This run uses the ASAP7 PDK with modified .lib files. The gates' delay, capacitance and power values were changed, so the results differ from those of the original ASAP7. The other PDK files (.lef, .gds, wire RC) are unchanged.

--- src/rtl/fifo_arb_pkg.sv ---
// Shared types, default sizes and width helper for the FIFO write-port arbiter family.
package fifo_arb_pkg;

  typedef enum logic {
    IDLE  = 1'b0,
    BURST = 1'b1
  } state_e;

  localparam int DEF_DATA_WIDTH = 8;
  localparam int DEF_NUM_REQ    = 4;
  localparam int DEF_MAX_BURST  = 16;

  // Index/counter width that never collapses to zero bits.
  function automatic int idx_width(input int n);
    return (n > 1) ? $clog2(n) : 1;
  endfunction

endpackage

--- src/rtl/fifo_wr_arbiter_if.sv ---
// Requester handshake plus FIFO write-port bundle; slave is the arbiter, master drives requests.
interface fifo_wr_arbiter_if
  import fifo_arb_pkg::*;
#(
  parameter int DATA_WIDTH = DEF_DATA_WIDTH,
  parameter int NUM_REQ    = DEF_NUM_REQ
);
  logic [NUM_REQ-1:0]            req_valid;
  logic [NUM_REQ*DATA_WIDTH-1:0] req_data;
  logic [NUM_REQ-1:0]            req_ready;
  logic                          wr_full;
  logic                          wr_en;
  logic [DATA_WIDTH-1:0]         wr_data;
  logic [NUM_REQ-1:0]            grant;
  logic                          busy;

  modport slave (
    input  req_valid, req_data, wr_full,
    output req_ready, wr_en, wr_data, grant, busy
  );

  modport master (
    output req_valid, req_data, wr_full,
    input  req_ready, wr_en, wr_data, grant, busy
  );
endinterface

--- src/rtl/fifo_rr_pick.sv ---
// Combinational round-robin picker: first set request searching upward (with wrap) from rr_last+1.
module fifo_rr_pick
  import fifo_arb_pkg::*;
#(
  parameter int NUM_REQ = DEF_NUM_REQ,
  localparam int IDX_W  = idx_width(NUM_REQ)
) (
  input  logic [NUM_REQ-1:0] req,
  input  logic [IDX_W-1:0]   rr_last,
  output logic               any_req,
  output logic [IDX_W-1:0]   pick
);

  logic [IDX_W-1:0] cand_s;

  // Walk from the farthest candidate back to the nearest so the nearest set request wins.
  always_comb begin
    any_req = |req;
    pick    = rr_last;
    cand_s  = rr_last;
    for (int i = NUM_REQ; i >= 1; i--) begin
      cand_s = IDX_W'((int'(rr_last) + i) % NUM_REQ);
      pick   = req[cand_s] ? cand_s : pick;
    end
  end

endmodule

--- src/rtl/fifo_wr_arbiter.sv ---
// Round-robin, burst-locking arbiter sharing the async FIFO write port among NUM_REQ requesters.
// Optional FIFO_ARB_PRIO_EN: requester 0 is high priority and preempts other bursts at a beat boundary.
module fifo_wr_arbiter
  import fifo_arb_pkg::*;
#(
  parameter int DATA_WIDTH = DEF_DATA_WIDTH,
  parameter int NUM_REQ    = DEF_NUM_REQ,
  parameter int MAX_BURST  = DEF_MAX_BURST
) (
  input logic              wr_clk,
  input logic              wr_rst,
  fifo_wr_arbiter_if.slave bus
);

  localparam int IDX_W = idx_width(NUM_REQ);
  localparam int CNT_W = idx_width(MAX_BURST);
  localparam logic [CNT_W-1:0] LAST_BEAT = CNT_W'(MAX_BURST - 1);
  localparam logic [CNT_W-1:0] CNT_ONE   = CNT_W'(1);
  localparam logic [IDX_W-1:0] LAST_IDX  = IDX_W'(NUM_REQ - 1);

  state_e               state_q, state_d;
  logic [IDX_W-1:0]     owner_q, owner_d;
  logic [IDX_W-1:0]     rr_last_q, rr_last_d;
  logic [CNT_W-1:0]     beat_cnt_q, beat_cnt_d;
  logic [NUM_REQ-1:0]   grant_q, grant_d;
  logic                 busy_q, busy_d;
  logic [IDX_W-1:0]     pick_s;
  logic                 any_req_s;
  logic                 owner_valid_s;
  logic                 fire_s;
  logic                 burst_done_s;
  logic                 prio_s;
  logic [DATA_WIDTH-1:0] owner_data_s;

  fifo_rr_pick #(.NUM_REQ(NUM_REQ)) u_pick (
    .req     (bus.req_valid),
    .rr_last (rr_last_q),
    .any_req (any_req_s),
    .pick    (pick_s)
  );

`ifdef FIFO_ARB_PRIO_EN
  assign prio_s = bus.req_valid[0];
`else
  assign prio_s = 1'b0;
`endif

  // Zero-latency path from the owner to the FIFO port; only the owner sees ready.
  always_comb begin
    owner_valid_s = bus.req_valid[owner_q];
    owner_data_s  = '0;
    for (int i = 0; i < NUM_REQ; i++) begin
      owner_data_s = (owner_q == IDX_W'(i)) ? bus.req_data[i*DATA_WIDTH +: DATA_WIDTH] : owner_data_s;
    end
    bus.req_ready = '0;
    if (state_q == BURST && !bus.wr_full) begin
      bus.req_ready[owner_q] = 1'b1;
    end else begin
      bus.req_ready = '0;
    end
    fire_s    = (state_q == BURST) && owner_valid_s && !bus.wr_full;
    bus.wr_en = fire_s;
    if (fire_s) begin
      bus.wr_data = owner_data_s;
    end else begin
      bus.wr_data = '0;
    end
  end

  // Arbitration and burst accounting; a stall on wr_full simply holds everything.
  always_comb begin
    state_d      = state_q;
    owner_d      = owner_q;
    rr_last_d    = rr_last_q;
    beat_cnt_d   = beat_cnt_q;
    grant_d      = grant_q;
    burst_done_s = (beat_cnt_q == LAST_BEAT) || (prio_s && (owner_q != '0));
    case (state_q)
      IDLE: begin
        if (any_req_s) begin
          state_d    = BURST;
          beat_cnt_d = '0;
          grant_d    = '0;
          if (prio_s) begin
            owner_d    = '0;
            grant_d[0] = 1'b1;
          end else begin
            owner_d         = pick_s;
            rr_last_d       = pick_s;
            grant_d[pick_s] = 1'b1;
          end
        end else begin
          state_d = IDLE;
        end
      end
      BURST: begin
        if (!owner_valid_s || (fire_s && burst_done_s)) begin
          state_d    = IDLE;
          grant_d    = '0;
          beat_cnt_d = '0;
        end else if (fire_s) begin
          beat_cnt_d = beat_cnt_q + CNT_ONE;
        end else begin
          state_d = BURST;
        end
      end
      default: begin
        state_d    = IDLE;
        grant_d    = '0;
        beat_cnt_d = '0;
      end
    endcase
    busy_d = (state_d == BURST);
  end

  // State and registered outputs, synchronous reset.
  always_ff @(posedge wr_clk) begin
    if (wr_rst) begin
      state_q    <= IDLE;
      owner_q    <= '0;
      rr_last_q  <= LAST_IDX;
      beat_cnt_q <= '0;
      grant_q    <= '0;
      busy_q     <= 1'b0;
    end else begin
      state_q    <= state_d;
      owner_q    <= owner_d;
      rr_last_q  <= rr_last_d;
      beat_cnt_q <= beat_cnt_d;
      grant_q    <= grant_d;
      busy_q     <= busy_d;
    end
  end

  assign bus.grant = grant_q;
  assign bus.busy  = busy_q;

endmodule
--- src/flat_wrapper.sv ---
// flat-port wrapper written by rule: the top's interface ports become plain ports
module fifo_wr_arbiter_flat import fifo_arb_pkg::*;
#(
  parameter int DATA_WIDTH = DEF_DATA_WIDTH,
  parameter int NUM_REQ    = DEF_NUM_REQ,
  parameter int MAX_BURST  = DEF_MAX_BURST
)
  (wr_clk, wr_rst, bus_req_valid, bus_req_data, bus_wr_full, bus_req_ready, bus_wr_en, bus_wr_data, bus_grant, bus_busy);
  fifo_wr_arbiter_if #(.DATA_WIDTH(DATA_WIDTH), .NUM_REQ(NUM_REQ)) bus_i ();
  input logic wr_clk;
  input logic wr_rst;
  input wire logic [$bits(bus_i.req_valid)-1:0] bus_req_valid;
  input wire logic [$bits(bus_i.req_data)-1:0] bus_req_data;
  input wire logic [$bits(bus_i.wr_full)-1:0] bus_wr_full;
  output wire logic [$bits(bus_i.req_ready)-1:0] bus_req_ready;
  output wire logic [$bits(bus_i.wr_en)-1:0] bus_wr_en;
  output wire logic [$bits(bus_i.wr_data)-1:0] bus_wr_data;
  output wire logic [$bits(bus_i.grant)-1:0] bus_grant;
  output wire logic [$bits(bus_i.busy)-1:0] bus_busy;
  assign bus_i.req_valid = bus_req_valid;
  assign bus_i.req_data = bus_req_data;
  assign bus_i.wr_full = bus_wr_full;
  assign bus_req_ready = bus_i.req_ready;
  assign bus_wr_en = bus_i.wr_en;
  assign bus_wr_data = bus_i.wr_data;
  assign bus_grant = bus_i.grant;
  assign bus_busy = bus_i.busy;
  fifo_wr_arbiter #(.DATA_WIDTH(DATA_WIDTH), .NUM_REQ(NUM_REQ), .MAX_BURST(MAX_BURST)) u_core (.wr_clk(wr_clk), .wr_rst(wr_rst), .bus(bus_i));
endmodule
--- config.mk ---
export PLATFORM = asap7
export DESIGN_NAME = fifo_wr_arbiter_flat
export DESIGN_NICKNAME = d
export VERILOG_FILES = /design/src/rtl/fifo_arb_pkg.sv /design/src/rtl/fifo_wr_arbiter_if.sv /design/src/rtl/fifo_rr_pick.sv /design/src/rtl/fifo_wr_arbiter.sv /design/src/flat_wrapper.sv
export SDC_FILE = /design/constraint.sdc
export NUM_CORES = 1
export LEC_CHECK = 0
export BUFFER_PORTS_ARGS = -buffer_cell BUFx2_ASAP7_75t_R
export CAP_MARGIN = 0
export CORE_MARGIN = 1.2
export CORE_UTILIZATION = 54
export CORNER = WC
export DETAILED_ROUTE_END_ITERATION = 6
export PLACE_DENSITY = 0.87
export SLEW_MARGIN = 5
export SYNTH_ARGS = -nofsm -noshare
export SYNTH_HDL_FRONTEND = slang
export SYNTH_SLANG_ARGS = --single-unit
export TNS_END_PERCENT = 30
export WC_NLDM_LIB_FILES = /design/modified/asap7sc7p5t_AO_RVT_SS_nldm_211120.lib /design/modified/asap7sc7p5t_INVBUF_RVT_SS_nldm_220122.lib /design/modified/asap7sc7p5t_OA_RVT_SS_nldm_211120.lib /design/modified/asap7sc7p5t_SIMPLE_RVT_SS_nldm_211120.lib /design/modified/asap7sc7p5t_SEQ_RVT_SS_nldm_220123.lib
--- constraint.sdc ---
# times in ps, capacitances in fF
create_clock -name wr_clk -period 650 [get_ports wr_clk]
set_clock_uncertainty 20 [all_clocks]
set_input_delay 65 -clock wr_clk [delete_from_list [all_inputs] [get_ports wr_clk]]
set_output_delay 65 -clock wr_clk [all_outputs]
set_load 2 [all_outputs]
--- asap7_excerpts/config.mk ---
# Excerpt of asap7/config.mk
# A value set with ?= is a default, which the design's own settings replace.
export DONT_USE_CELLS          = *x1p*_ASAP7* *xp*_ASAP7*
export DONT_USE_CELLS          += SDF* ICG*
export MIN_ROUTING_LAYER       ?= M2
export MIN_CLK_ROUTING_LAYER   ?= M4
export MAX_ROUTING_LAYER       ?= M7
--- asap7_excerpts/tech.lef ---
# Excerpt of asap7/lef/asap7_tech_1x_201209.lef
LAYER M1
  TYPE ROUTING ;
  DIRECTION VERTICAL ;
  PITCH 0.036 ;
  WIDTH 0.018 ;
END M1
LAYER M2
  TYPE ROUTING ;
  DIRECTION HORIZONTAL ;
  WIDTH 0.018 ;
  PITCH 0.045 0.036 ;
END M2
LAYER M3
  TYPE ROUTING ;
  DIRECTION VERTICAL ;
  PITCH 0.036 ;
  WIDTH 0.018 ;
END M3
LAYER M4
  TYPE ROUTING ;
  DIRECTION HORIZONTAL ;
  PITCH 0.048 ;
  WIDTH 0.024 ;
END M4
LAYER M5
  TYPE ROUTING ;
  DIRECTION VERTICAL ;
  PITCH 0.048 ;
  WIDTH 0.024 ;
END M5
LAYER M6
  TYPE ROUTING ;
  DIRECTION HORIZONTAL ;
  PITCH 0.064 ;
  WIDTH 0.032 ;
END M6
LAYER M7
  TYPE ROUTING ;
  DIRECTION VERTICAL ;
  PITCH 0.064 ;
  WIDTH 0.032 ;
  TYPE ROUTING ;
  DIRECTION VERTICAL ;
END M7
# Excerpt of asap7/lef/asap7sc7p5t_28_R_1x_220121a.lef
SITE asap7sc7p5t
  CLASS CORE ;
  SIZE 0.054 BY 0.270 ;
END asap7sc7p5t
--- asap7_excerpts/setRC.tcl ---
# Excerpt of asap7/setRC.tcl
# Resistance in kohm and capacitance in fF, per um of wire. Final timing uses extracted values instead.
set_layer_rc -layer M2 -resistance 4.62311E-02 -capacitance 1.84542E-01
set_layer_rc -layer M3 -resistance 3.63251E-02 -capacitance 1.53955E-01
set_layer_rc -layer M4 -resistance 2.03083E-02 -capacitance 1.89434E-01
set_layer_rc -layer M5 -resistance 1.93005E-02 -capacitance 1.71593E-01
set_layer_rc -layer M6 -resistance 1.18619E-02 -capacitance 1.76146E-01
set_layer_rc -layer M7 -resistance 1.25311E-02 -capacitance 1.47030E-01
set_wire_rc -signal -resistance 3.23151E-02 -capacitance 1.73323E-01
set_wire_rc -clock -resistance 5.13971E-02 -capacitance 1.44549E-01
--- asap7_excerpts/modified/cells.lib ---
/* Modified .lib (not the original ASAP7 values) */
/* An excerpt, not the whole library; the values are the modified ones that the flow read. It holds,
   for a selection of cell families, the type with the most instances after synthesis of the first
   run. It also covers part of the worst setup path after layout of the first run. Delay tables are
   given for some arcs of that path, cut to the rows and columns near its slews and loads. Of an
   arc's conditions, only those that set its delay on the path are kept. The other tables are
   samples, cut to their first index points. All files have the units and conditions of the first.
   Other cells, attributes and tables are omitted. */
/* /design/modified/asap7sc7p5t_AO_RVT_SS_nldm_211120.lib (modified) */
library (asap7sc7p5t_AO_RVT_SS_nldm_211120) {
  delay_model : table_lookup;
  capacitive_load_unit (1,ff);
  leakage_power_unit : "1pW";
  time_unit : "1ps";
  voltage_unit : "1V";
  nom_voltage : 0.63;
  lu_table_template (delay_template_7x7_x1) {
    variable_1 : input_net_transition;
    variable_2 : total_output_net_capacitance;
  }
  power_lut_template (power_template_7x7_x1) {
    variable_1 : input_transition_time;
    variable_2 : total_output_net_capacitance;
  }
  cell (AO21x1_ASAP7_75t_R) {
    area : 0.08748;
    leakage_power () {
      value : 2217.84;
    }
    pin (Y) {
      direction : output;
      function : "(A1 * A2) + (B)";
      timing () {
        related_pin : "A1";
        timing_sense : positive_unate;
        timing_type : combinational;
        cell_rise (delay_template_7x7_x1) {
          index_1 ("5, 10");
          index_2 ("0.72, 1.44");
          values ( \
            "32.6254, 39.5679", \
            "34.295, 41.2416" \
          );
        }
      }
      internal_power () {
        related_pin : "B";
        when : "(!A1 * !A2)";
        rise_power (power_template_7x7_x1) {
          index_1 ("5, 10");
          index_2 ("0.72, 1.44");
          values ( \
            "0.123025, 0.127061", \
            "0.119462, 0.123654" \
          );
        }
      }
    }
    pin (A1) {
      direction : input;
      capacitance : 0.452765;
      rise_capacitance : 0.452765;
      fall_capacitance : 0.446213;
    }
    pin (A2) {
      direction : input;
      capacitance : 0.464862;
      rise_capacitance : 0.464652;
      fall_capacitance : 0.464862;
    }
    pin (B) {
      direction : input;
      capacitance : 0.465644;
      rise_capacitance : 0.4623;
      fall_capacitance : 0.465644;
    }
  }
}
/* /design/modified/asap7sc7p5t_INVBUF_RVT_SS_nldm_220122.lib (modified) */
library (asap7sc7p5t_INVBUF_RVT_SS_nldm_211120) {
  lu_table_template (delay_template_7x7_x1) {
    variable_1 : input_net_transition;
    variable_2 : total_output_net_capacitance;
  }
  cell (BUFx2_ASAP7_75t_R) {
    area : 0.0729;
    leakage_power () {
      value : 2432.81;
    }
    pin (Y) {
      direction : output;
      function : "A";
      timing () {
        related_pin : "A";
        timing_sense : positive_unate;
        timing_type : combinational;
        cell_rise (delay_template_7x7_x1) {
          index_1 ("20, 40");
          index_2 ("1.44, 2.88");
          values ( \
            "23.6186, 27.7846", \
            "28.9946, 33.1768" \
          );
        }
      }
    }
    pin (A) {
      direction : input;
      capacitance : 0.55715;
      rise_capacitance : 0.55715;
      fall_capacitance : 0.557013;
    }
  }
  cell (INVx1_ASAP7_75t_R) {
    area : 0.04374;
    leakage_power () {
      value : 1180.95;
    }
    pin (Y) {
      direction : output;
      function : "!A";
      timing () {
        related_pin : "A";
        timing_sense : negative_unate;
        timing_type : combinational;
        cell_fall (delay_template_7x7_x1) {
          index_1 ("80, 160");
          index_2 ("5.76, 11.52");
          values ( \
            "77.2934, 112.592", \
            "106.687, 150.942" \
          );
        }
      }
    }
    pin (A) {
      direction : input;
      capacitance : 0.694519;
      rise_capacitance : 0.694519;
      fall_capacitance : 0.693734;
    }
  }
}
/* /design/modified/asap7sc7p5t_OA_RVT_SS_nldm_211120.lib (modified) */
library (asap7sc7p5t_OA_RVT_SS_nldm_211120) {
  lu_table_template (delay_template_7x7_x1) {
    variable_1 : input_net_transition;
    variable_2 : total_output_net_capacitance;
  }
  cell (OA211x2_ASAP7_75t_R) {
    area : 0.11664;
    leakage_power () {
      value : 4826.15;
    }
    pin (Y) {
      direction : output;
      function : "(A1 * B * C) + (A2 * B * C)";
      timing () {
        related_pin : "C";
        timing_sense : positive_unate;
        timing_type : combinational;
        when : "(A1 * !A2 * B)";
        cell_rise (delay_template_7x7_x1) {
          index_1 ("80, 160");
          index_2 ("1.44, 2.88, 5.76");
          values ( \
            "57.8554, 64.985, 76.8991", \
            "68.5036, 75.9757, 88.1942" \
          );
        }
        cell_fall (delay_template_7x7_x1) {
          index_1 ("80, 160");
          index_2 ("2.88, 5.76");
          values ( \
            "96.1415, 107.098", \
            "125.234, 136.674" \
          );
        }
      }
    }
    pin (A1) {
      direction : input;
      capacitance : 0.434417;
      rise_capacitance : 0.432052;
      fall_capacitance : 0.434417;
    }
    pin (A2) {
      direction : input;
      capacitance : 0.462147;
      rise_capacitance : 0.462147;
      fall_capacitance : 0.461715;
    }
    pin (B) {
      direction : input;
      capacitance : 0.350344;
      rise_capacitance : 0.350344;
      fall_capacitance : 0.345538;
    }
    pin (C) {
      direction : input;
      capacitance : 0.36015;
      rise_capacitance : 0.36015;
      fall_capacitance : 0.353538;
    }
  }
}
/* /design/modified/asap7sc7p5t_SIMPLE_RVT_SS_nldm_211120.lib (modified) */
library (asap7sc7p5t_SIMPLE_RVT_SS_nldm_211120) {
  lu_table_template (delay_template_7x7_x1) {
    variable_1 : input_net_transition;
    variable_2 : total_output_net_capacitance;
  }
  power_lut_template (power_template_7x7_x1) {
    variable_1 : input_transition_time;
    variable_2 : total_output_net_capacitance;
  }
  cell (AND2x2_ASAP7_75t_R) {
    area : 0.08748;
    leakage_power () {
      value : 3952.31;
    }
    pin (Y) {
      direction : output;
      function : "(A * B)";
      timing () {
        related_pin : "A";
        timing_sense : positive_unate;
        timing_type : combinational;
        cell_rise (delay_template_7x7_x1) {
          index_1 ("5, 10");
          index_2 ("1.44, 2.88, 5.76");
          values ( \
            "29.1815, 35.0328, 45.3385", \
            "30.6521, 36.5004, 46.8134" \
          );
        }
      }
      internal_power () {
        related_pin : "B";
        rise_power (power_template_7x7_x1) {
          index_1 ("5, 10");
          index_2 ("1.44, 2.88, 5.76");
          values ( \
            "0.149956, 0.15649, 0.162293", \
            "0.148122, 0.154223, 0.160185" \
          );
        }
      }
    }
    pin (A) {
      direction : input;
      capacitance : 0.536995;
      rise_capacitance : 0.536995;
      fall_capacitance : 0.524585;
    }
    pin (B) {
      direction : input;
      capacitance : 0.588466;
      rise_capacitance : 0.587866;
      fall_capacitance : 0.588466;
    }
  }
  cell (NAND2x1_ASAP7_75t_R) {
    area : 0.08748;
    leakage_power () {
      value : 2386.57;
    }
    pin (Y) {
      direction : output;
      function : "(!A) + (!B)";
      timing () {
        related_pin : "A";
        timing_sense : negative_unate;
        timing_type : combinational;
        cell_rise (delay_template_7x7_x1) {
          index_1 ("5, 10, 20");
          index_2 ("0.72, 1.44, 2.88");
          values ( \
            "18.1154, 23.8596, 35.1059", \
            "20.1053, 25.8988, 37.1917", \
            "24.3866, 30.145, 41.4383" \
          );
        }
      }
    }
    pin (A) {
      direction : input;
      capacitance : 1.23936;
      rise_capacitance : 1.23936;
      fall_capacitance : 1.19584;
    }
    pin (B) {
      direction : input;
      capacitance : 1.23875;
      rise_capacitance : 1.23863;
      fall_capacitance : 1.23875;
    }
  }
  cell (NOR2x1_ASAP7_75t_R) {
    area : 0.08748;
    leakage_power () {
      value : 2380.45;
    }
    pin (Y) {
      direction : output;
      function : "(!A * !B)";
    }
    pin (A) {
      direction : input;
      capacitance : 1.00602;
      rise_capacitance : 0.977008;
      fall_capacitance : 1.00602;
    }
    pin (B) {
      direction : input;
      capacitance : 1.02255;
      rise_capacitance : 1.02255;
      fall_capacitance : 1.02071;
    }
  }
  cell (NOR3x1_ASAP7_75t_R) {
    area : 0.16038;
    pin (Y) {
      direction : output;
      function : "(!A * !B * !C)";
      timing () {
        related_pin : "A";
        timing_sense : negative_unate;
        timing_type : combinational;
        cell_rise (delay_template_7x7_x1) {
          index_1 ("10, 20, 40");
          index_2 ("2.88, 5.76, 11.52");
          values ( \
            "21.6403, 35.4387, 62.6915", \
            "23.5421, 37.3227, 64.5513", \
            "27.7455, 41.4468, 68.6456" \
          );
        }
      }
    }
    pin (A) {
      direction : input;
      capacitance : 1.32322;
      rise_capacitance : 1.32322;
      fall_capacitance : 1.31819;
    }
    pin (B) {
      direction : input;
      capacitance : 1.28266;
      rise_capacitance : 1.24421;
      fall_capacitance : 1.28266;
    }
    pin (C) {
      direction : input;
      capacitance : 1.23438;
      rise_capacitance : 1.1884;
      fall_capacitance : 1.23438;
    }
  }
  cell (OR2x2_ASAP7_75t_R) {
    area : 0.08748;
    leakage_power () {
      value : 2118.59;
    }
    pin (Y) {
      direction : output;
      function : "(A) + (B)";
      timing () {
        related_pin : "A";
        timing_sense : positive_unate;
        timing_type : combinational;
        cell_rise (delay_template_7x7_x1) {
          index_1 ("5, 10, 20");
          index_2 ("1.44, 2.88");
          values ( \
            "18.5533, 22.3272", \
            "19.8926, 23.6629", \
            "22.4303, 26.1909" \
          );
        }
      }
    }
    pin (A) {
      direction : input;
      capacitance : 0.425731;
      rise_capacitance : 0.418179;
      fall_capacitance : 0.425731;
    }
    pin (B) {
      direction : input;
      capacitance : 0.438139;
      rise_capacitance : 0.438139;
      fall_capacitance : 0.437233;
    }
  }
}
/* /design/modified/asap7sc7p5t_SEQ_RVT_SS_nldm_220123.lib (modified) */
library (asap7sc7p5t_SEQ_RVT_SS_nldm_220123) {
  lu_table_template (delay_template_7x7) {
    variable_1 : input_net_transition;
    variable_2 : total_output_net_capacitance;
  }
  power_lut_template (passive_power_template_7x1) {
    variable_1 : input_transition_time;
  }
  cell (DFFHQNx1_ASAP7_75t_R) {
    area : 0.2916;
    leakage_power () {
      value : 4942.74;
    }
    pin (QN) {
      direction : output;
      function : "IQN";
      timing () {
        related_pin : "CLK";
        timing_sense : non_unate;
        timing_type : rising_edge;
        cell_rise (delay_template_7x7) {
          index_1 ("20, 40");
          index_2 ("5.76, 11.52");
          values ( \
            "92.5128, 122.908", \
            "97.948, 128.347" \
          );
        }
      }
    }
    pin (CLK) {
      direction : input;
      capacitance : 0.527033;
      rise_capacitance : 0.526949;
      fall_capacitance : 0.527033;
      internal_power () {
        when : "(!D * !QN)";
        fall_power (passive_power_template_7x1) {
          index_1 ("5, 10, 20");
          values ( \
            "0.437763, 0.435723, 0.431749" \
          );
        }
      }
    }
    pin (D) {
      direction : input;
      capacitance : 0.619177;
      rise_capacitance : 0.619177;
      fall_capacitance : 0.612015;
    }
    ff (IQN,IQNN) {
      clocked_on : "CLK";
      next_state : "!D";
    }
  }
}
# results with the modified .lib
# ---- Cells and area after synthesis of the first run, for the excerpt's cell types
# cell count total_area_um2
set synth_cells_by_type {}
lappend synth_cells_by_type {AO21x1 29 2.537}
lappend synth_cells_by_type {INVx1 20 0.875}
lappend synth_cells_by_type {AND2x2 19 1.662}
lappend synth_cells_by_type {BUFx2 16 1.166}
lappend synth_cells_by_type {DFFHQNx1 13 3.791}
lappend synth_cells_by_type {OA211x2 13 1.516}
lappend synth_cells_by_type {OR2x2 9 0.787}
lappend synth_cells_by_type {NAND2x1 7 0.612}
lappend synth_cells_by_type {NOR2x1 7 0.612}
lappend synth_cells_by_type {NOR3x1 1 0.160}
lappend synth_cells_by_type {{types not in the excerpt (13)} 37 4.141}
lappend synth_cells_by_type {{all cells} 171 17.860}

# ---- Slew, load and delay along the final worst setup path of the first run
# Extracted parasitics: loads include the wires, and delays are computed at the effective capacitance, not at the whole load.
dict set report layout_launch {
  path_type {register to output}
  launch_clock_arrival_ps 49.9
}
# cell arc edge_in_out wire_delay_in_ps input_transition_ps fanout output_load_fF cell_delay_ps
set layout_path_arcs {}
lappend layout_path_arcs {DFFHQNx1 {CLK to QN} {rise to rise} 0.0 34.6 13 7.49 105.4}
lappend layout_path_arcs {INVx1 {A to Y} {rise to fall} 0.3 99.6 11 6.70 90.2}
lappend layout_path_arcs {OA211x2 {C to Y} {fall to fall} 0.2 110.4 4 3.42 109.1}
lappend layout_path_arcs {NOR3x1 {A to Y} {fall to rise} 0.3 39.2 12 6.79 45.7}
lappend layout_path_arcs {OA211x2 {C to Y} {rise to rise} 1.0 82.4 1 0.66 54.3}
lappend layout_path_arcs {BUFx2 {A to Y} {rise to rise} 0.1 22.6 1 2.42 27.0}
dict set report layout_capture {
  arrival_ps 483.9
  required_time_ps 565.0
  path_slack_ps 81.1
}

# results with the modified .lib
==> impl_metrics.env, run 1 <==
export IMPL_grt_max_degree=25
export IMPL_worst_setup_path_end_kind="output pin"
export IMPL_worstHoldPathCells=2
export IMPL_async_flop_share_pct=0
export IMPL_avgSynthCellArea_um2=0.1044
export IMPL_crit_fanout=13
export IMPL_worstPathRequired_ps=565
export IMPL_cpPeakStageDelay_ps=109
export IMPL_synth_most_common_cell="AO21x1"
export IMPL_hold_viol_final=0
export IMPL_finalCriticalPeriod_ps=568.9
export IMPL_leakage_nw=421.7
export IMPL_area_growth_pct=22.86
export IMPL_crit_top_cell="OA211x2"
export IMPL_post_cts_setup_buffers=0
export IMPL_htreeDepth=1
export IMPL_max_slew_margin_rel_pct=46.49
export IMPL_drive_above_1_share_pct=50.47
export IMPL_die_area_um2=66.44
export IMPL_grt_pass1_vias=1672
export IMPL_clk_pin_slew_ps=35
export IMPL_startpoint_type="flip-flop"
export IMPL_cts_repair_resized=0
export IMPL_reg2reg_slack_ps=149
export IMPL_seq_area_frac_synth_pct=21.22
export IMPL_total_power_uw=73.95
export IMPL_synth_commonest_cells="29 x AO21x1, 20 x INVx1, 19 x AND2x2"
export IMPL_io_buffers=56
export IMPL_path_class="reg2out"
export IMPL_fin_crit_sh_pct=87.52
export IMPL_cts_tree="built"
export IMPL_yosysTopAreaCell="DFFHQNx1"
export IMPL_grt_pass1_wl_um=691
export IMPL_r2r_start="u_core.owner_q[0]$_SDFFE_PP0P_"
export IMPL_crit_family="compound AO/OA/AOI/OAI gates"
export IMPL_synth_xor_area_share_pct=0
export IMPL_yosys_register_bits=13
export IMPL_drc=0
export IMPL_drv_slew=0
export IMPL_num_antenna_cells=0
export IMPL_maxCapViolCount=0
export IMPL_avgRoutedWirePerCell_um=1.665
export IMPL_ios=57
export IMPL_timing_rr_end="u_core.bus.grant[2]$_SDFFE_PP0P_"
export IMPL_critPathBufInv=2
export IMPL_arrival_ps=484
export IMPL_status="finished clean"
export IMPL_hold_start="wr_rst"
export IMPL_hpwl_um=355.4
export IMPL_track_usage_pct=7.843
export IMPL_die_w_um=8.151
export IMPL_hold_class="in2reg"
export IMPL_drtIter0Drc=12
export IMPL_yosys_warnings=1
export IMPL_clock_latency_ps=50
export IMPL_drt_pass1_iterations=3
export IMPL_netlist_area_um2=17.86
export IMPL_drt_wl_total_um=423
export IMPL_cts_root_buf="BUFx2"
export IMPL_synth_area_leaders="DFFHQNx1 21%, AO21x1 14%, AND2x2 9.3%, OA211x2 8.5%, BUFx2 6.5%"
export IMPL_initial_core_util_pct=58.33
export IMPL_vias=1623
export IMPL_syn_nets=210
export IMPL_synthCells=171
export IMPL_synth_top_area_share_pct=21.22
export IMPL_grt_overflow_total=0
export IMPL_yosys_area_share_simple_pct=31.02
export IMPL_numCtsBuffers=3
export IMPL_fmax_mhz=1758
export IMPL_path_cells="INVx1, OA211x2, NOR3x1, OA211x2, BUFx2"
export IMPL_routabilityCongestion=0.5135
export IMPL_cts_sinks=13
export IMPL_ir_worst_vdd_uv=2616
export IMPL_synth_comb_area_leader="compound AO/OA/AOI/OAI gates"
export IMPL_finalSetupViolCount=0
export IMPL_postRouteAntennaNets=0
export IMPL_synth_compound_area_share_pct=33.55
export IMPL_clk_path_buf_depth=2
export IMPL_die_y_um=8.151
export IMPL_fin_nets=254
export IMPL_hold_buffers=0
export IMPL_rsz0062_at_grt="false"
export IMPL_power_density_mw_per_mm2=3370
export IMPL_final_setup_tns_ps=0
export IMPL_synth_fa_ha_area_share_pct=0
export IMPL_coreArea_um2=30.62
export IMPL_yosysUniqueCellTypes=23
export IMPL_synth_ff_type="DFFHQNx1"
export IMPL_min_to="u_core.state_q$_SDFF_PP0_"
export IMPL_via_per_inst=6.390
export IMPL_critPathSlowestCell="OA211x2"
export IMPL_worst_pin_slew_ps=171.2
export IMPL_rr_worst_depth=5
export IMPL_core_rowCount=20
## registers in the layout (all words and copies together), names as in the netlist
name               cells
u_core.bus.grant       4
u_core.owner_q         2
u_core.state_q         1
u_core.rr_last_q       2
u_core.beat_cnt_q      4
## logic make-up after synthesis
| group | Yosys count |
|---|---|
| flops | 13 |
| buf+inv | 40 |
| simple gates | 61 |
| compound gates | 57 |
## worst max path at each step
stage                     endpoint                           start  slack, ps  depth (start not counted)
finish              bus_wr_data[6]  u_core.owner_q[0]$_SDFFE_PP0P_         81                          5
CTS                 bus_wr_data[6]  u_core.owner_q[0]$_SDFFE_PP0P_         86                          5
global placement    bus_wr_data[7]  u_core.owner_q[0]$_SDFFE_PP0P_        158                          5
detailed placement  bus_wr_data[6]  u_core.owner_q[0]$_SDFFE_PP0P_        146                          5
global route        bus_wr_data[6]  u_core.owner_q[0]$_SDFFE_PP0P_         61                          5
floorplan           bus_wr_data[0]  u_core.owner_q[1]$_SDFFE_PP0P_        253                          7
## per-stage QoR
step	worst slack (ps)	util [%]	cells	hold slack, ps	area [um2]
final	81.11	71.67	254	29.58	21.94
after global routing	61.12	71.67	254	30.86	21.94
after CTS	86.47	71.67	254	29.68	21.94
after detailed placement	145.8	70.71	250	80.88	21.65
after global placement	158.1	70.71	250	80.50	21.65
after floorplan	253.4	-	171	76.71	17.86
## worst register-to-register path, stage by stage, from the launching register on
cell and delay (ps):
DFFHQNx1 105, INVx1 91, OA211x2 109, OA31x2 69, AO21x1 62, AOI21x1 25
## power by group
part           internal [mW]  leakage (nW)  total (mW)  switching, mW
combinational         0.0216           360      0.0373         0.0153
sequential            0.0206          56.5      0.0230        0.00230
clock                0.00684          4.87      0.0136        0.00680
total                 0.0491           422      0.0739         0.0244
## cell usage in the layout (no fill, tap or decap)
master / count
AND2x2: 19
AND3x1: 6
AND4x1: 2
AO21x1: 29
AO221x1: 1
AO22x1: 1
AOI21x1: 5
AOI221x1: 1
BUFx2: 62
DFFHQNx1: 13
INVx1: 20
INVx2: 1
NAND2x1: 7
NOR2x1: 7
NOR3x1: 1
OA211x2: 13
OA21x2: 3
OA31x2: 1
OAI21x1: 3
OR2x2: 9
OR3x1: 3
OR4x1: 7
## final cells by class
| cell class | count | area (um2) |
|---|---|---|
| Inverter | 21 | 0.9331 |
| Sequential cell | 13 | 3.791 |
| Fill cell | 175 | 8.675 |
| Multi-Input combinational cell | 118 | 11.53 |
| Timing Repair Buffer | 58 | 4.228 |
| Clock buffer | 4 | 0.2916 |
| Tap cell | 40 | 1.166 |
## routing by layer
layer | track usage (%) | routed length [um] | vias up | share of wire (%)
M1 | - | - | 662 | -
M2 | 13.85 | 128 | 810 | 30
M3 | 17.33 | 218 | 105 | 52
M4 | 3.356 | 38 | 46 | 9.0
M5 | 3.498 | 38 | 0 | 9.0
M6 | 0 | 0 | 0 | 0
M7 | 0 | 0 | - | 0
Power figures use the tool's default switching activity.
==> inputs of run 2 (changes only) <==
==> constraint.sdc (replaced) <==
# times in ps, capacitances in fF
create_clock -name wr_clk -period 650 [get_ports wr_clk]
set_clock_uncertainty 20 [all_clocks]
set_input_delay 130 -clock wr_clk [delete_from_list [all_inputs] [get_ports wr_clk]]
set_output_delay 130 -clock wr_clk [all_outputs]
set_load 2 [all_outputs]
# results with the modified .lib
==> run 2 against run 1 <==
Combinational power shrank 1%. Largest cell class unchanged. Sequential share of layout area is the same. Clock power is essentially flat. Critical path type unchanged. Critical path depth is the same.
==> impl_metrics.env, run 2 (synthesis gave the netlist of run 1 again) <==
export IMPL_status="finished clean"
export IMPL_crit_fanout=17
export IMPL_clock_latency_ps=49
export IMPL_fin_crit_sh_pct=91.79
export IMPL_clkPwrFrac_pct=18.3
export IMPL_fmax_mhz=1676
export IMPL_post_cts_setup_buffers=0
export IMPL_worstPathRequired_ps=500
export IMPL_hold_buffers=0
export IMPL_intPower_uw=49.12
export IMPL_routabilityCongestion=0.4983
export IMPL_rsz0062_at_grt="false"
export IMPL_drt_pass1_iterations=2
export IMPL_arrival_ps=447
export IMPL_die_w_um=8.151
export IMPL_drive_above_1_share_pct=50.47
export IMPL_clk_path_buf_depth=2
export IMPL_postRouteAntennaNets=0
export IMPL_drv_slew=0
export IMPL_max_slew_margin_rel_pct=38.48
export IMPL_swShare_pct=32.91
export IMPL_final_setup_tns_ps=0
export IMPL_numCtsBuffers=3
export IMPL_vias=1564
export IMPL_pwr_share_seq_pct=31.8
export IMPL_final_cell_mix="62 x BUFx2, 29 x AO21x1, 20 x INVx1"
export IMPL_cts_root_buf="BUFx2"
export IMPL_track_usage_pct=7.782
export IMPL_worst_setup_path_end_kind="output pin"
export IMPL_cts_repair_resized=0
export IMPL_layout_commonest_cell="BUFx2"
export IMPL_drtIter0Drc=40
export IMPL_die_y_um=8.151
export IMPL_ios=57
export IMPL_hold_start="u_core.bus.grant[2]$_SDFFE_PP0P_"
export IMPL_ir_worst_vdd_uv=2675
export IMPL_finalCriticalPeriod_ps=596.6
export IMPL_r2r_start="u_core.owner_q[1]$_SDFFE_PP0P_"
export IMPL_cts_tree="built"
export IMPL_leakage_nw=421.7
export IMPL_cts_sinks=13
export IMPL_maxCapViolCount=0
export IMPL_path_cells="INVx1, AO21x1, OR2x2, OA211x2, BUFx2"
export IMPL_crit_family="compound AO/OA/AOI/OAI gates"
export IMPL_finalSetupViolCount=0
export IMPL_path_class="reg2out"
export IMPL_cpPeakStageDelay_ps=106
export IMPL_power_density_mw_per_mm2=3365
export IMPL_grt_overflow_total=0
export IMPL_avgRoutedWirePerCell_um=1.622
export IMPL_coreArea_um2=30.62
export IMPL_die_area_um2=66.44
export IMPL_grt_max_degree=19
export IMPL_area_growth_pct=22.86
export IMPL_io_buffers=56
export IMPL_final_core_util_pct=71.67
export IMPL_grt_pass1_vias=1647
export IMPL_startpoint="u_core.owner_q[1]$_SDFFE_PP0P_"
export IMPL_critPathBufInv=2
export IMPL_startpoint_type="flip-flop"
export IMPL_final_fill_count=183
export IMPL_critPathSlowestCell="INVx1"
export IMPL_netSwitchingPower_uw=24.30
export IMPL_hold_viol_final=0
export IMPL_hpwl_um=350.7
export IMPL_hold_class="reg2reg"
export IMPL_via_per_inst=6.157
export IMPL_num_antenna_cells=0
export IMPL_grt_pass1_wl_um=701
export IMPL_worst_pin_slew_ps=196.9
export IMPL_drc=0
export IMPL_power_frac_comb_pct=49.9
export IMPL_initial_core_util_pct=58.33
export IMPL_fin_nets=254
export IMPL_drt_wl_total_um=412
export IMPL_clk_pin_slew_ps=32
export IMPL_core_rowCount=20
export IMPL_htreeDepth=1
run 2: cell counts in the layout (fill, tap and decap cells not counted):
No cell type changed its count.
run 2: metrics by stage:
stage	setup WS [ps]	total power, mW	std cells	hold WS (ps)	cell area (um2)
detailed placement	106.8	0.06088	250	81.31	21.65
CTS	56.53	0.07401	254	81.64	21.94
global route	33.60	0.07663	254	85.23	21.94
finish	53.37	0.07384	254	80.33	21.94
global placement	112.1	0.06016	250	80.29	21.65
floorplan	147.4	0.05461	171	77.61	17.86
run 2: area by class of cell:
type,instances,area (um2),share of cell area [%]
multi-input combinational,118,11.53,52.56
clock buffer,4,0.2916,1.329
inverter,21,0.9331,4.252
timing repair buffer,58,4.228,19.27
sequential,13,3.791,17.28
tap,40,1.166,5.316
run 2: worst reg2reg max path: stages (launching register included):
cell	delay, ps
DFFHQNx1	99
BUFx2	65
OA211x2	72
OA31x2	78
AND3x1	48
OA211x2	41
run 2: routing by layer:
layer | share of wire, % | global-route usage (%) | wire [um]
M5 | 10 | 4.747 | 42
M6 | 0 | 0 | 0
M4 | 9.5 | 3.173 | 39
M7 | 0 | 0 | 0
M2 | 32 | 14.81 | 130
M3 | 48 | 15.46 | 199
run 2: power groups by stage:
stage                     combinational, mW  clock, mW  sequential, mW
after floorplan                      0.0316          0          0.0230
after global placement               0.0361          0          0.0241
after detailed placement             0.0368          0          0.0241
after CTS                            0.0369     0.0137          0.0235
after global routing                 0.0386     0.0144          0.0237
final                                0.0369     0.0135          0.0235
run 2: path summary, 6_finish.rpt:
| path | endpoint | slack, ps | depth (start not counted) |
|---|---|---|---|
| min reg2reg | u_core.bus.grant[2]$_SDFFE_PP0P_ | 80 | 2 |
| max | bus_wr_data[0] | 53 | 5 |
| min | u_core.bus.grant[2]$_SDFFE_PP0P_ | 80 | 2 |
| max reg2reg | u_core.beat_cnt_q[3]$_SDFFE_PP0P_ | 214 | 5 |
==> inputs of run 3 (changes only) <==
- BUFFER_PORTS_ARGS: -buffer_cell BUFx2_ASAP7_75t_R -> not set
- CELL_PAD_IN_SITES_DETAIL_PLACEMENT: not set -> 1
- CELL_PAD_IN_SITES_GLOBAL_PLACEMENT: not set -> 2
- CORE_UTILIZATION: 54 -> 38
- DONT_BUFFER_PORTS: not set -> 1
- PLACE_DENSITY: 0.87 -> 0.86
# results with the modified .lib
==> run 3 against run 2 <==
Sequential power about the same. Critical path depth decreased by 1. Core utilization decreased by 31 points. Sequential share of layout area increased by 3.7 points. Worst setup slack improved by 4.0 ps. Register-to-register slack got worse by 24 ps. Fmax increased by 0.68%. Count of clock-buffer cells in the layout unchanged. Flip-flop and latch count unchanged. Hold slack got worse by 30 ps. Via count decreased by 11%.
==> impl_metrics.env, run 3 (synthesis gave the netlist of run 1 again) <==
export IMPL_via_per_inst=6.790
export IMPL_cts_sinks=13
export IMPL_crit_family="compound AO/OA/AOI/OAI gates"
export IMPL_hold_start="wr_rst"
export IMPL_die_w_um=9.255
export IMPL_rsz0062_at_grt="false"
export IMPL_final_cell_mix="29 x AO21x1, 19 x INVx1, 19 x AND2x2"
export IMPL_drv_slew=0
export IMPL_ir_worst_vdd_uv=716.5
export IMPL_htreeDepth=1
export IMPL_finalCriticalPeriod_ps=592.6
export IMPL_drt_wl_total_um=423
export IMPL_vias=1392
export IMPL_final_setup_tns_ps=0
export IMPL_die_area_um2=85.66
export IMPL_crit_top_cell="OA211x2"
export IMPL_hold_class="in2reg"
export IMPL_grt_pass1_wl_um=653
export IMPL_place_area_um2=17.73
export IMPL_path_class="reg2out"
export IMPL_initial_core_util_pct=40.51
export IMPL_grt_overflow_total=0
export IMPL_track_usage_pct=5.854
export IMPL_hpwl_um=350.5
export IMPL_routabilityCongestion=0.4984
export IMPL_power_density_mw_per_mm2=3690
export IMPL_critPathBufInv=1
export IMPL_drtIter0Drc=30
export IMPL_r2r_start="u_core.owner_q[0]$_SDFFE_PP0P_"
export IMPL_maxCapViolCount=0
export IMPL_ios=57
export IMPL_status="finished clean"
export IMPL_drc=0
export IMPL_drive_above_1_share_pct=33.12
export IMPL_avgRoutedWirePerCell_um=2.063
export IMPL_fin_crit_sh_pct=91.17
export IMPL_num_antenna_cells=0
export IMPL_grt_max_degree=20
export IMPL_fmax_mhz=1687
export IMPL_clk_pin_slew_ps=34
export IMPL_postRouteAntennaNets=0
export IMPL_coreArea_um2=44.09
export IMPL_fin_nets=197
export IMPL_cts_tree="built"
export IMPL_io_buffers=0
export IMPL_cpPeakStageDelay_ps=109
export IMPL_area_growth_pct=0.9826
export IMPL_grt_pass1_vias=1419
export IMPL_core_rowCount=24
export IMPL_startpoint_type="flip-flop"
export IMPL_crit_fanout=13
export IMPL_critPathSlowestCell="DFFHQNx1"
export IMPL_clk_path_buf_depth=2
export IMPL_cts_root_buf="BUFx2"
export IMPL_drt_pass1_iterations=2
export IMPL_hold_viol_final=0
export IMPL_worst_pin_slew_ps=194.7
export IMPL_startpoint="u_core.owner_q[0]$_SDFFE_PP0P_"
export IMPL_worst_setup_path_end_kind="output pin"
export IMPL_numCtsBuffers=3
export IMPL_fin_area_um2=18.04
export IMPL_arrival_ps=443
export IMPL_max_slew_margin_rel_pct=39.16
export IMPL_leakage_nw=329.7
export IMPL_path_cells="INVx2, OA211x2, NOR3x1, OA211x2"
export IMPL_layout_commonest_cell="AO21x1"
export IMPL_finalSetupViolCount=0
export IMPL_clock_latency_ps=50
export IMPL_die_y_um=9.255
export IMPL_worstPathRequired_ps=500
[run 3: cell types whose count changed in the layout (fill, tap and decap cells not counted)]
cell,before,now
INVx2,1,2
INVx1,20,19
BUFx2,62,5
[run 3: path summary, 6_finish.rpt]
path / cells after the start / slack, ps / endpoint
worst max-delay path: 4 / 57 / bus_wr_data[3]
worst max register to register: 5 / 189 / u_core.bus.grant[0]$_SDFFE_PP0P_
worst min register to register: 2 / 80 / u_core.bus.grant[3]$_SDFFE_PP0P_
worst min-delay path: 1 / 50 / u_core.state_q$_SDFF_PP0_
[run 3: power by group]
part | internal [mW] | total [mW] | switching [mW]
Sequential | 0.0206 | 0.0234 | 0.00275
Clock | 0.00684 | 0.0138 | 0.00697
Combinational | 0.0162 | 0.0293 | 0.0129
Total | 0.0436 | 0.0666 | 0.0226
[run 3: area by class of cell]
cell class | instances | area [um2]
fill | 306 | 26.05
multi-input combinational | 118 | 11.53
sequential | 13 | 3.791
tap | 48 | 1.400
inverter | 21 | 0.9477
clock buffer | 4 | 0.2916
timing repair buffer | 1 | 0.07290
[run 3: through the flow]
stage	util [%]	power [mW]	worst slack, ps	instances	hold WS, ps
floorplan	-	0.05461	147.4	171	77.61
global placement	40.21	0.05289	93.33	201	79.70
detailed placement	40.21	0.05352	85.35	201	81.02
CTS	40.87	0.06673	23.94	205	48.62
global route	40.91	0.06902	30.01	205	47.99
finish	40.91	0.06656	57.38	205	50.48
[run 3: repair_timing]
| item | 4_1_cts | 5_1_grt |
|---|---|---|
| setup buffers | 0 | 0 |
| endpoints found under the setup margin | 0 | 8 |
| hold buffers | 0 | 0 |
| endpoints found under the hold margin | 0 | 0 |
| resized for setup | 0 | 1 |
[run 3: worst reg2reg max path: stages, from the launching register on]
cell,delay [ps]
DFFHQNx1,109
INVx2,64
OA211x2,95
OA31x2,68
AO21x1,62
AOI21x1,25
[run 3: metal layers]
metal	share of wire (%)	vias up	global-route usage [%]	routed length [um]
M1	-	548	-	-
M2	34	714	10.62	143
M3	49	83	12.09	208
M4	7.3	47	2.627	31
M5	9.2	0	3.168	39
M6	0	0	0	0
M7	0	-	0	0
